[src/rtl/btn_matrix_scanner.sv]
// ============================================================================
// Module   : btn_matrix_scanner
// Purpose  : Column-driven keypad matrix scanner with per-key debounce and a
//            show-ahead press/release event FIFO (valid/ready handshake).
// Revision : 1.0 - initial release
// ============================================================================
`default_nettype none

module btn_matrix_scanner #(
    parameter int ROWS       = 5,
    parameter int COLS       = 4,
    parameter int SCAN_DIV   = 16,
    parameter int SETTLE     = 4,
    parameter int DEBOUNCE   = 3,
    parameter int FIFO_DEPTH = 8,
    localparam int CODE_W    = $clog2(ROWS*COLS)
) (
    input  logic                   clk,
    input  logic                   rst_n,
    output logic [COLS-1:0]        col_drive,
    input  logic [ROWS-1:0]        row_sense,
    output logic [ROWS*COLS-1:0]   key_state,
    output logic                   evt_valid,
    input  logic                   evt_ready,
    output logic                   evt_press,
    output logic [CODE_W-1:0]      evt_code,
    output logic                   evt_overflow,
    input  logic                   ovf_clear
);

    localparam int c_nkeys  = ROWS * COLS;
    localparam int c_dw     = (SCAN_DIV > 1) ? $clog2(SCAN_DIV) : 1;
    localparam int c_colw   = (COLS > 1) ? $clog2(COLS) : 1;
    localparam int c_cntw   = $clog2(DEBOUNCE + 1);
    localparam int c_ptrw   = $clog2(FIFO_DEPTH);
    localparam int c_fillw  = c_ptrw + 1;
    localparam int c_ew     = CODE_W + 1;

    localparam logic [c_dw-1:0]    c_dwell_last = c_dw'(SCAN_DIV - 1);
    localparam logic [c_dw-1:0]    c_settle     = c_dw'(SETTLE);
    localparam logic [c_dw-1:0]    c_eval_first = c_dw'(SETTLE + 1);
    localparam logic [c_dw-1:0]    c_eval_last  = c_dw'(SETTLE + ROWS);
    localparam logic [c_colw-1:0]  c_col_last   = c_colw'(COLS - 1);
    localparam logic [c_cntw-1:0]  c_cnt_last   = c_cntw'(DEBOUNCE - 1);
    localparam logic [c_fillw-1:0] c_depth      = c_fillw'(FIFO_DEPTH);

    // ------------------------------------------------------------------
    // Scan / debounce state
    // ------------------------------------------------------------------
    logic [c_colw-1:0]  r_col;
    logic [c_dw-1:0]    r_dwell;
    logic [ROWS-1:0]    r_latch;
    logic [c_nkeys-1:0] r_key_state;
    logic [c_cntw-1:0]  r_cnt [c_nkeys];

    logic               w_eval_en;
    logic [c_dw-1:0]    w_row;
    logic [ROWS-1:0]    w_row_bit;
    logic               w_raw;
    logic [CODE_W-1:0]  w_code;
    logic               w_state;
    logic [c_cntw-1:0]  w_cnt;
    logic               w_cnt_done;
    logic               w_push;

    assign col_drive  = ~(COLS'(1) << r_col);
    assign key_state  = r_key_state;

    // One key per cycle: row index follows the dwell counter after the sample
    assign w_eval_en  = (r_dwell >= c_eval_first) && (r_dwell <= c_eval_last);
    assign w_row      = r_dwell - c_eval_first;
    assign w_row_bit  = r_latch & (ROWS'(1) << w_row);
    assign w_raw      = ~|w_row_bit;
    assign w_code     = CODE_W'(w_row) * CODE_W'(COLS) + CODE_W'(r_col);
    assign w_state    = r_key_state[w_code];
    assign w_cnt      = r_cnt[w_code];
    assign w_cnt_done = (w_cnt == c_cnt_last);
    assign w_push     = w_eval_en && (w_raw != w_state) && w_cnt_done;

    always_ff @(posedge clk or negedge rst_n) begin
        if (!rst_n) begin
            r_col       <= '0;
            r_dwell     <= '0;
            r_latch     <= '1;
            r_key_state <= '0;
            for (int k = 0; k < c_nkeys; k++) begin
                r_cnt[k] <= '0;
            end
        end else begin
            if (r_dwell == c_dwell_last) begin
                r_dwell <= '0;
                r_col   <= (r_col == c_col_last) ? '0 : r_col + c_colw'(1);
            end else begin
                r_dwell <= r_dwell + c_dw'(1);
            end

            if (r_dwell == c_settle) begin
                r_latch <= row_sense;
            end

            if (w_eval_en) begin
                if (w_raw == w_state) begin
                    r_cnt[w_code] <= '0;
                end else if (w_cnt_done) begin
                    r_key_state[w_code] <= w_raw;
                    r_cnt[w_code]       <= '0;
                end else begin
                    r_cnt[w_code] <= w_cnt + c_cntw'(1);
                end
            end
        end
    end

    // ------------------------------------------------------------------
    // Event FIFO (show-ahead, no empty bypass)
    // ------------------------------------------------------------------
    logic [c_ew-1:0]    r_mem [FIFO_DEPTH];
    logic [c_ptrw-1:0]  r_wr_ptr;
    logic [c_ptrw-1:0]  r_rd_ptr;
    logic [c_fillw-1:0] r_fill;
    logic               r_ovf;

    logic               w_valid;
    logic               w_full;
    logic               w_pop;
    logic               w_wr;
    logic               w_drop;
    logic [c_ew-1:0]    w_head;

    assign w_valid = (r_fill != '0);
    assign w_full  = (r_fill == c_depth);
    assign w_pop   = w_valid && evt_ready;
    // A full FIFO still accepts a push when the head leaves in the same cycle
    assign w_wr    = w_push && (!w_full || w_pop);
    assign w_drop  = w_push && w_full && !w_pop;
    assign w_head  = r_mem[r_rd_ptr];

    assign evt_valid    = w_valid;
    assign evt_press    = w_valid & w_head[CODE_W];
    assign evt_code     = w_valid ? w_head[CODE_W-1:0] : '0;
    assign evt_overflow = r_ovf;

    always_ff @(posedge clk) begin
        if (w_wr) begin
            r_mem[r_wr_ptr] <= {w_raw, w_code};
        end
    end

    always_ff @(posedge clk or negedge rst_n) begin
        if (!rst_n) begin
            r_wr_ptr <= '0;
            r_rd_ptr <= '0;
            r_fill   <= '0;
            r_ovf    <= 1'b0;
        end else begin
            if (w_wr) begin
                r_wr_ptr <= r_wr_ptr + c_ptrw'(1);
            end
            if (w_pop) begin
                r_rd_ptr <= r_rd_ptr + c_ptrw'(1);
            end
            case ({w_wr, w_pop})
                2'b10:   r_fill <= r_fill + c_fillw'(1);
                2'b01:   r_fill <= r_fill - c_fillw'(1);
                default: r_fill <= r_fill;
            endcase
            if (w_drop) begin
                r_ovf <= 1'b1;
            end else if (ovf_clear) begin
                r_ovf <= 1'b0;
            end
        end
    end

endmodule

`default_nettype wire

[config.mk]
export PLATFORM = ihp-sg13g2
export DESIGN_NAME = btn_matrix_scanner
export DESIGN_NICKNAME = d
export VERILOG_FILES = /design/src/rtl/btn_matrix_scanner.sv
export SDC_FILE = /design/constraint.sdc
export NUM_CORES = 1
export LEC_CHECK = 0
export BUFFER_PORTS_ARGS = -buffer_cell sg13g2_buf_2
export CELL_PAD_IN_SITES_DETAIL_PLACEMENT = 1
export CELL_PAD_IN_SITES_GLOBAL_PLACEMENT = 1
export CORE_MARGIN = 20
export CORE_UTILIZATION = 55
export CTS_CLUSTER_DIAMETER = 150
export DETAILED_ROUTE_END_ITERATION = 16
export HOLD_SLACK_MARGIN = 0.02
export PLACE_DENSITY = 0.89
export SYNTH_ARGS = -nofsm -noshare
export SYNTH_HDL_FRONTEND = slang
export SYNTH_SLANG_ARGS = --single-unit
export TNS_END_PERCENT = 20
[constraint.sdc]
create_clock -name clk -period 4.75 [get_ports clk]
set_input_delay 0.2375 -clock clk [delete_from_list [all_inputs] [get_ports clk]]
set_output_delay 0.2375 -clock clk [all_outputs]
set_load 0.02 [all_outputs]
==> results of run 1 <==
==> final timing paths <==
kind | startpoint | to | slack, ns | depth (start not counted)
setup reg to reg | r_col[1] | r_mem[5][2] | 1.51 | 11
min in group asynchronous | rst_n | r_cnt[12] | 0.11 | 1
max in group asynchronous | rst_n | r_fill[2] | 3.68 | 5
hold / removal | ovf_clear | evt_overflow | 0.06 | 3
setup / recovery | r_col[1] | r_mem[5][2] | 1.51 | 11
hold reg to reg | evt_overflow | evt_overflow | 0.30 | 2
==> cells in the final DEF, fill, tap and decap left out, drive strengths merged <==
cell         synthesis  routed
and4                 5       5
a21o                 3       3
a22oi                3       3
nand4                8       8
or2                  3       3
nor3                 5       5
mux4                22      22
o21ai                7       7
xnor2               12      12
a221oi               7       7
nor2                45      45
mux2               124     124
inv                 11      13
dlygate4sd3          0       5
or4                  3       3
tiehi                1      48
nand2               21      21
nor4                 5       5
and2                13      13
buf                 55     134
a21oi               17      17
nand3b               4       4
and3                 3       3
or3                  1       1
nand3               28      28
dfrbpq             130     130
nor2b               10      10
nand2b              13      13
==> registers in the layout, summed over array words and instances, names as in the netlist <==
register      flops
evt_overflow      1
key_state        20
r_cnt            40
r_col             2
r_dwell           4
r_fill            4
r_latch           5
r_mem            48
r_rd_ptr          3
r_wr_ptr          3
==> layer usage <==
metal	vias to the layer above	track usage (%)
Metal2	2368	26.2
Metal1	2337	-
Metal5	-	0
Metal4	2	0.272
Metal3	123	13.5
==> stage by stage <==
stage | power [uW] | hold slack [ns] | area [sq um]
3_5_place_dp | 1790 | 0.290 | 12600
5_1_grt | 3290 | 0.0589 | 14200
4_1_cts | 3220 | 0.0410 | 14200
2_1_floorplan | 1750 | 0.279 | 12700
3_3_place_gp | 1790 | 0.276 | 12600
6_report | 3220 | 0.0650 | 14200
==> cells by family after synthesis <==
group           Yosys count  share of synthesized area, %
buf+inv                  66                          6.59
compound gates           37                          3.15
flops                   130                          51.5
other cells               1                        0.0587
xor+xnor                 12                          1.41
simple gates            167                          12.3
mux                     146                          25.0
==> report_power, final <==
part / internal [uW] / total (uW) / switching [uW]
clock network: 999 / 1430 / 427
logic: 153 / 238 / 85.0
registers: 1520 / 1560 / 39.5
total: 2670 / 3220 / 552
==> worst max-delay path: stages (launching register included) <==
cell and delay, ns:
dfrbpq_1 0.34, buf_1 0.24, buf_1 0.25, buf_1 0.26
mux2_1 0.17, nor2_1 0.04, nor4_1 0.22, nor3_1 0.18
nor4_2 0.35, buf_1 0.25, nand4_1 0.54, mux2_1 0.26
==> cell usage after synthesis (5+ instances only) <==
cell,n
nor2_1,42
buf_1,24
nand4_1,8
o21ai_1,7
buf_16,5
buf_4,11
nor2b_1,10
nand3_1,28
inv_1,11
a21oi_1,17
and4_1,5
nor3_1,5
xnor2_1,12
nand2b_1,13
mux4_1,22
a221oi_1,7
buf_2,11
mux2_1,124
and2_1,13
dfrbpq_1,130
nand2_1,21
==> cell type report <==
| type | count | area, sq um |
|---|---|---|
| tie | 48 | 348 |
| fill | 1190 | 7270 |
| sequential | 130 | 6370 |
| clock inverter | 2 | 10.9 |
| clock buffer | 49 | 1500 |
| multi-input combinational | 362 | 5180 |
| inverter | 11 | 59.9 |
| timing repair buffer | 90 | 771 |
==> what timing repair did <==
action / CTS / global route
hold endpoints to repair: 5 / 0
hold buffers: 5 / 0
setup buffers: 0 / 0
setup endpoints to repair: 0 / 0
resized for setup: 0 / 0
==> out/results.txt, run 1 <==
Violated checks: max-fanout violations
TAP cells: 0
Number of port buffers: 40
Worst-path clk slew: 0.03 ns
F_max: 309 MHz
Core Rows: 38
Final WL: 25900 um
Fin Clk Skew: 0.0103 ns
Fin crit period: 3.24 ns
Highest metal used: Metal5
Seq/Total Area, Yosys: 51.5%
Slew Limit Fails: 0
Initial Util: 57.5%
Area Growth Syn to Fin: 15.1%
Final setup violation count: 0
Antenna Nets Post-Route: 0
Grt total ovfl: 0
Final core occ: 66.2%
Fin crit share: 68.1%
Total number of vias: 4830
Dpl cells: 636
Syn. warnings: 1
Worst min path class: input pin to flip-flop
Post-synthesis instance area: 12400 sq um
Setup ws final: 1.51 ns
H-tree levels: 5
Dpl ws: 1.65 ns
Clk buf depth: 3
Num ports: 41
Final Hold Viols: 0
Pin count of the biggest net entering global routing: 17
CTS tree: built
Average size of a mapped cell: 22.1 sq um
Vias in the first global route: 5141
Core footprint: 21500 sq um
Global-route wire length before repair: 39200 um
DRC viols: 0
Total GRT Usage: 9.61%
Post-DP HPWL: 17200 um
Synthesized instance count: 559
Vias per std cell: 6.98
Critical Path End Type: flip-flop
Pwr Density: 226 nW/um^2
Post-synth top area share: 51.5%
Die footprint: 36100 sq um
Antenna diode count: 0
Lkg Pwr: 0.489 uW
Max-fanout violation count: 1
First DRT Iteration DRCs: 322
Outcome: complete, but fails checks
Metal2 Routed Length: 14600 um
RSZ-0062 raised after global routing: false
Final #Nets: 701
Layout cell share with drive strength beyond 1: 13.6%
Post-DR wirelength/cell: 37.4 um
Post-synth top area cell: dfrbpq_1
Fin cells: 692
CP Launch Type: flip-flop
Largest cells by area after synthesis: dfrbpq_1, mux2_1, mux4_1
Worst slew margin: 73.9%
Initial antenna violation count: 0
Worst-path fanout max: 8
Main synth FF type: dfrbpq_1
Clock Latency Late Sink: 0.37 ns
Number of library cell types mapped by synthesis: 33
Worst VDD drop: 0.00155 V
Gpl congestion: 0.467
Die width: 190 um
Maxcap violations: 0
Metal4 routed WL: 928 um
Metal3 wire len: 10300 um
WP data arrival: 3.48 ns
Synth Register Bits: 130
Worst EP required: 4.99 ns
Worst Tran Pin Value: 0.654 ns
Clk sinks: 130
Root buffer cell: buf_8
Crit path kind: flip-flop to flip-flop
Die Y-Extent: 190 um
Num CTS Buffers: 49
DRT Pass-1 Iters: 4
Total negative slack: 0 ns
(Power assumes the default switching activity.)
==> run 2: changes to the inputs <==
--- a/config.mk
+++ b/config.mk
@@ -5,15 +5,16 @@
 export SDC_FILE = /design/constraint.sdc
 export NUM_CORES = 1
 export LEC_CHECK = 0
+export ABC_AREA = 1
 export BUFFER_PORTS_ARGS = -buffer_cell sg13g2_buf_2
 export CELL_PAD_IN_SITES_DETAIL_PLACEMENT = 1
 export CELL_PAD_IN_SITES_GLOBAL_PLACEMENT = 1
 export CORE_MARGIN = 20
-export CORE_UTILIZATION = 55
+export CORE_UTILIZATION = 43
 export CTS_CLUSTER_DIAMETER = 150
 export DETAILED_ROUTE_END_ITERATION = 16
 export HOLD_SLACK_MARGIN = 0.02
-export PLACE_DENSITY = 0.89
+export PLACE_DENSITY = 0.79
 export SYNTH_ARGS = -nofsm -noshare
 export SYNTH_HDL_FRONTEND = slang
 export SYNTH_SLANG_ARGS = --single-unit
==> constraint.sdc (replaced) <==
create_clock -name clk -period 2.7 [get_ports clk]
set_input_delay 0.135 -clock clk [delete_from_list [all_inputs] [get_ports clk]]
set_output_delay 0.135 -clock clk [all_outputs]
set_load 0.02 [all_outputs]
==> out/results.txt, run 2 <==
Die Y-Extent: 206 um (+8.5%)
Post-synth top area cell: dfrbpq_1
Total negative slack: 0 ns (unchanged)
Total power: 5740 uW (+78%)
Num CTS Buffers: 49 (unchanged)
Post-synthesis instance area: 11800 sq um (-4.2%)
Worst-path clk slew: 0.03 ns (about the same)
Maxcap violations: 0 (unchanged)
Layout cell share with drive strength beyond 1: 11.7% (-1.9 points)
Lkg Pwr: 0.780 uW (+60%)
CTS tree: built
Post-CTS setup buffer count: 0 (unchanged)
RSZ-0062 raised after global routing: false
Buffers & Inverters on Critical Path: 4 (unchanged)
F_max: 414 MHz (+34%)
Synth Register Bits: 130 (unchanged)
Global-route wire length before repair: 40900 um (+4.4%)
Worst slew margin: 85.5% (+12 points)
Top cell by count, worst path: nand2_1
Grt total ovfl: 0 (unchanged)
Vias per std cell: 6.17 (-12%)
Simple-gate share of the synthesized area: 27.9% (+16 points)
Clock Latency Late Sink: 0.37 ns (about the same)
Core Rows: 43 (+13%)
Main synth FF type: dfrbpq_1
Final Hold Viols: 0 (unchanged)
XOR/XNOR Fraction of Synth Area: 1.59% (+0.18 points)
H-tree levels: 5 (unchanged)
DRC viols: 0 (unchanged)
Die footprint: 42400 sq um (+18%)
Fin crit period: 2.41 ns (-0.823 ns)
Vias in the first global route: 6020 (+17%)
Worst Tran Pin Value: 0.364 ns (-0.290 ns)
Synth cell count leaders: nand2_1, dfrbpq_1, o21ai_1, nor2_1, nand3_1
Die width: 206 um (+8.5%)
Largest family of logic cells by synthesized area: simple AND/OR/NAND/NOR gates
Metal3 wire len: 10200 um (-0.23%)
Worst-path fanout max: 8 (unchanged)
Antenna diode count: 0 (unchanged)
Critical Path Max Stage Delay: 0.27 ns (-0.27 ns)
Highest metal used: Metal5
Compound-gate portion of the synthesized area: 11.4% (+8.2 points)
# resized after CTS: 0 (unchanged)
Core footprint: 26900 sq um (+25%)
Most frequent cells in the layout: nand2_1, dfrbpq_1, o21ai_1
DRT Pass-1 Iters: 4 (unchanged)
Pwr Density: 404 nW/um^2 (+79%)
Total number of vias: 5850 (+21%)
CP top delay family: simple AND/OR/NAND/NOR gates
Synthesized instance count: 781 (+40%)
Gpl congestion: 0.490 (+4.9%)
Worst VDD drop: 0.0135 V (+770%)
Antenna Nets Post-Route: 0 (unchanged)
Violated checks: max-fanout violations
Num ports: 41 (unchanged)
Final #Nets: 957 (+37%)
Post-DP HPWL: 19700 um (+15%)
Max-fanout violation count: 1 (unchanged)
WP data arrival: 2.64 ns (-0.84 ns)
Syn. warnings: 1 (unchanged)
Total GRT Usage: 8.41% (-1.2 points)
Final setup violation count: 0 (unchanged)
Worst min path class: input pin to flip-flop
Critical path cell sequence: buf_1 > nor2_2 > buf_1 > nand2_1 > nand2_1 > nor2_1 > nor2_1 > nor2_1 > nand2_1 > nand2_1 > nand3_1 > nand2_1 > nand2_2 > inv_4 > nand2_2 > nor2b_2 > nand3_1 > buf_1 > o21ai_1
Commonest non-fill, non-tap cell in the layout: nand2_1
First DRT Iteration DRCs: 290 (-9.9%)
Final WL: 26200 um (+1.3%)
CP Launch Type: flip-flop
Average size of a mapped cell: 15.2 sq um (-31%)
Hold Buf Count CTS: 7 (+2)
Pin count of the biggest net entering global routing: 17 (unchanged)
Seq/Total Area, Yosys: 53.7% (+2.2 points)
Clk sinks: 130 (unchanged)
Metal4 routed WL: 517 um (-44%)
Outcome: complete, but fails checks
Root buffer cell: buf_8
Metal2 Routed Length: 15400 um (+5.4%)
Fin crit share: 89.4% (+21 points)
Number of port buffers: 40 (unchanged)
Fraction of synthesized area in multiplexers: 0% (-25 points)
Post-synth top area share: 53.7% (+2.2 points)
Slowest-stage cell, CP: nand3_1
Reg with most FFs: r_mem
Area Growth Syn to Fin: 19.9%
Largest cells by area after synthesis: dfrbpq_1, nand2_1, o21ai_1
Slew Limit Fails: 0 (unchanged)
Clk buf depth: 3 (unchanged)
Max reg flops: 48 (unchanged)
Worst EP required: 2.93 ns (-2.06 ns)
TAP cells: 0 (unchanged)
Initial antenna violation count: 0 (unchanged)
Post-DR wirelength/cell: 27.6 um (-26%)
Fin Clk Skew: 0.00675 ns (-0.00357 ns)
Number of library cell types mapped by synthesis: 26 (-21%)
Most common cell in the netlist: nand2_1
Critical Path End Type: flip-flop
Initial Util: 44.0% (-13 points)
Crit path kind: flip-flop to flip-flop
## run 2: cell types whose count changed in the layout (fill, tap and decap cells not counted), moves of 12 or more
cell / before / now
a22oi_1: 3 / 15
and2_1: 13 / 0
buf_1: 45 / 63
inv_1: 13 / 29
mux2_1: 124 / 0
mux4_1: 22 / 0
nand2_1: 21 / 233
nand2b_1: 13 / 30
nand3_1: 28 / 56
nor2_1: 42 / 69
o21ai_1: 7 / 117
## run 2: final timing paths
path | cells after the start | start | slack (ns) | end
min reg2reg | 2 | r_mem[4][2] | 0.29 | r_mem[4][2]
min in group asynchronous | 2 | rst_n | 0.37 | r_cnt[6]
max | 19 | r_col[1] | 0.29 | r_mem[7][0]
max in group asynchronous | 5 | rst_n | 1.60 | evt_overflow
min | 4 | evt_ready | 0.07 | evt_overflow
max reg2reg | 19 | r_col[1] | 0.29 | r_mem[7][0]
## run 2: metal layers
metal / GRT usage [%] / vias up
Metal5: 0 / -
Metal4: 0.0106 / 2
Metal3: 11.9 / 101
Metal2: 23.1 / 2794
Metal1: - / 2953
## run 2: report_power, final
group          switching (uW)  total [uW]  internal, uW
clock network             720        2480          1760
registers                40.7        2720          2680
logic                     346         548           202
total                    1110        5740          4630
## run 2: kinds of logic after synthesis
family          count (synthesis)
flops                         130
other cells                     1
xor+xnor                       13
compound gates                145
simple gates                  418
buf+inv                        74
## run 2: layout make-up
cell class / count / area, sq um
Multi-Input combinational cell: 576 / 4840
Inverter: 33 / 201
Timing Repair Buffer: 110 / 934
Sequential cell: 130 / 6370
Clock buffer: 49 / 1500
Tie cell: 48 / 348
Clock inverter: 2 / 10.9
Fill cell: 1846 / 12700
## run 2: worst register-to-register path: cells and delay by family (launching register included)
kind | cells | stage delay, ns
and+or+nand+nor | 14 | 1.30
DFF | 1 | 0.25
AOI/OAI and AO/OA | 1 | 0.12
buffers and inverters | 4 | 0.63
## run 2: per-stage QoR
step	instance area [sq um]	std cells	worst slack, ns	hold slack (ns)	util, %
after floorplan	12200	828	1.02	0.216	-
after global routing	14200	948	0.0594	0.0725	52.8
final	14200	948	0.286	0.0709	52.8
after global placement	12600	890	0.458	0.277	46.7
after detailed placement	12600	890	0.324	0.280	46.7
after CTS	14200	948	0.288	0.0566	52.8
==> run 3: changes to the inputs <==
--- a/config.mk
+++ b/config.mk
@@ -13,6 +13,7 @@
 export CORE_UTILIZATION = 43
 export CTS_CLUSTER_DIAMETER = 150
 export DETAILED_ROUTE_END_ITERATION = 16
+export GPL_TIMING_DRIVEN = 0
 export HOLD_SLACK_MARGIN = 0.02
 export PLACE_DENSITY = 0.79
 export SYNTH_ARGS = -nofsm -noshare
==> out/results.txt, run 3 (same netlist as run 2, synthesis figures left out) <==
Register area: 6370 sq um (unchanged)
H-tree levels: 5 (unchanged)
DP Area: 12900 sq um (+2.8%)
Total negative slack: 0 ns (unchanged)
Setup ws final: 0.213 ns (-0.0737 ns)
Clk sinks: 130 (unchanged)
Clk buf depth: 3 (unchanged)
Grt total ovfl: 0 (unchanged)
Commonest non-fill, non-tap cell in the layout: nand2_1
Fin crit share: 92.1% (+2.7 points)
Fin crit period: 2.49 ns (+0.0737 ns)
Final setup violation count: 0 (unchanged)
Vias in the first global route: 6287 (+4.4%)
Slew Limit Fails: 0 (unchanged)
Violated checks: max-fanout violations
Hold Crit Endpoint: evt_overflow
Worst min path class: input pin to flip-flop
Max-fanout violation count: 1 (unchanged)
Maxcap violations: 0 (unchanged)
Initial Util: 44.0% (unchanged)
Worst-path fanout max: 8 (unchanged)
Post-route design area: 14600 sq um (+2.8%)
DRC viols: 0 (unchanged)
Filler Cells Inserted: 1858 (+0.65%)
Fin Clk Skew: 0.00541 ns (-0.00133 ns)
Core Rows: 43 (unchanged)
Final Hold Viols: 0 (unchanged)
Die footprint: 42400 sq um (unchanged)
Worst EP required: 2.92 ns (about the same)
Fin cells: 984 (+3.8%)
WP data arrival: 2.71 ns (+0.07 ns)
Num ports: 41 (unchanged)
DRT Pass-1 Iters: 4 (unchanged)
Critical Path End Type: flip-flop
Num CTS Buffers: 49 (unchanged)
Area Growth Syn to Fin: 23.3%
Core footprint: 26900 sq um (unchanged)
Root buffer cell: buf_8
Vias per std cell: 6.03 (-2.2%)
Critical R2R Capture: r_mem[0][4]
TAP cells: 0 (unchanged)
Crit path kind: flip-flop to flip-flop
Hold Path Cell Cnt: 4 (unchanged)
Dpl ws: -0.0555 ns (-0.379 ns)
Post-DP HPWL: 21500 um (+8.7%)
Antenna Nets Post-Route: 0 (unchanged)
Total GRT Usage: 9.18% (+0.77 points)
Die width: 206 um (unchanged)
Final core occ: 54.3% (+1.5 points)
Hold Path Origin: evt_ready
Max reg flops: 48 (unchanged)
Dpl cells: 920 (+3.4%)
Outcome: complete, but fails checks
Initial antenna violation count: 0 (unchanged)
Final WL: 28600 um (+9.0%)
Worst Tran Pin Value: 0.280 ns (-0.0844 ns)
Gpl congestion: 0.484 (-1.3%)
Number of port buffers: 40 (unchanged)
F_max: 402 MHz (-3.0%)
Final #Nets: 993 (+3.8%)
Multi-input gate area: 4840 sq um (unchanged)
Die Y-Extent: 206 um (unchanged)
Layout cell share with drive strength beyond 1: 14.0% (+2.3 points)
Clock Latency Late Sink: 0.37 ns (about the same)
Total number of vias: 5937 (+1.5%)
Post-DR wirelength/cell: 29.0 um (+5.0%)
First DRT Iteration DRCs: 211 (-27%)
Lkg Pwr: 0.757 uW (-3.0%)
Worst-path clk slew: 0.02 ns (about the same)
CP Launch Type: flip-flop
Pin count of the biggest net entering global routing: 17 (unchanged)
R2R setup slack: 0.21 ns (-0.07 ns)
RSZ-0062 raised after global routing: false
Worst VDD drop: 0.00898 V (-34%)
CTS tree: built
Worst slew margin: 88.8% (+3.4 points)
Antenna diode count: 0 (unchanged)
Global-route wire length before repair: 43600 um (+6.6%)
Critical R2R Launch: r_col[1]
Pwr Density: 396 nW/um^2 (-1.9%)
Cell depth of the worst flop-to-flop path: 22 (+3)
Reg with most FFs: r_mem
Most frequent cells in the layout: nand2_1, dfrbpq_1, o21ai_1
run 3: timing repair:
item | CTS | global route
gates resized for setup | 1 | 6
cloned | 0 | 0
endpoints found under the hold margin | 6 | 0
endpoints found under the setup margin | 31 | 62
hold buffers | 6 | 0
setup buffers | 1 | 6
pin swaps | 1 | 1
run 3: power by group:
group          switching, uW  internal [uW]
combinational            392            214
clock                    717           1760
sequential              34.6           2680
total                   1140           4650
run 3: area by class of cell:
cell class	instances	share of cell area [%]
Buffer	41	2.93
Inverter	33	1.38
Multi-Input combinational cell	576	33.2
Sequential cell	130	43.6
Tie cell	48	2.38
Clock buffer	49	10.3
Timing Repair Buffer	105	6.17
Clock inverter	2	0.0745
run 3: worst max path at each step:
stage	end	slack, ns	startpoint
2_1_floorplan	r_mem[7][5]	1.02	r_col[1]
3_3_place_gp	r_mem[7][5]	0.59	r_col[1]
3_5_place_dp	r_mem[7][4]	-0.06	r_col[0]
4_1_cts	r_mem[6][4]	0.01	r_col[0]
5_1_grt	r_mem[0][4]	0.02	r_col[1]
6_report	r_mem[0][4]	0.21	r_col[1]
run 3: critical path, stage by stage (launching register included):
cell and delay, ns:
dfrbpq_1 0.23, buf_8 0.10, buf_2 0.14, nor2_2 0.09, buf_8 0.09, buf_2 0.12, nand2_1 0.05, nand2_1 0.05
nor2_1 0.13, nor2_1 0.06, nor2_1 0.06, nand2_1 0.09, nand2_1 0.05, nand3_1 0.10, nor2b_2 0.07, nand2_2 0.09
inv_4 0.05, nand2_2 0.09, nor2_2 0.12, nand2_1 0.12, buf_2 0.12, buf_1 0.17, o21ai_1 0.15
run 3: layer usage:
metal | wire (um) | track usage, % | up-vias
Metal5 | 17 | 0 | -
Metal4 | 737 | 0.265 | 2
Metal2 | 16200 | 24.3 | 2820
Metal3 | 11600 | 13.4 | 90
Metal1 | - | - | 3025
run 3: metrics by stage:
step / total power, uW / hold WS [ns]
5_1_grt: 5980 / 0.0848
4_1_cts: 5820 / 0.0580
3_5_place_dp: 3340 / 0.279
3_3_place_gp: 3280 / 0.275
2_1_floorplan: 3090 / 0.216
6_report: 5790 / 0.0768
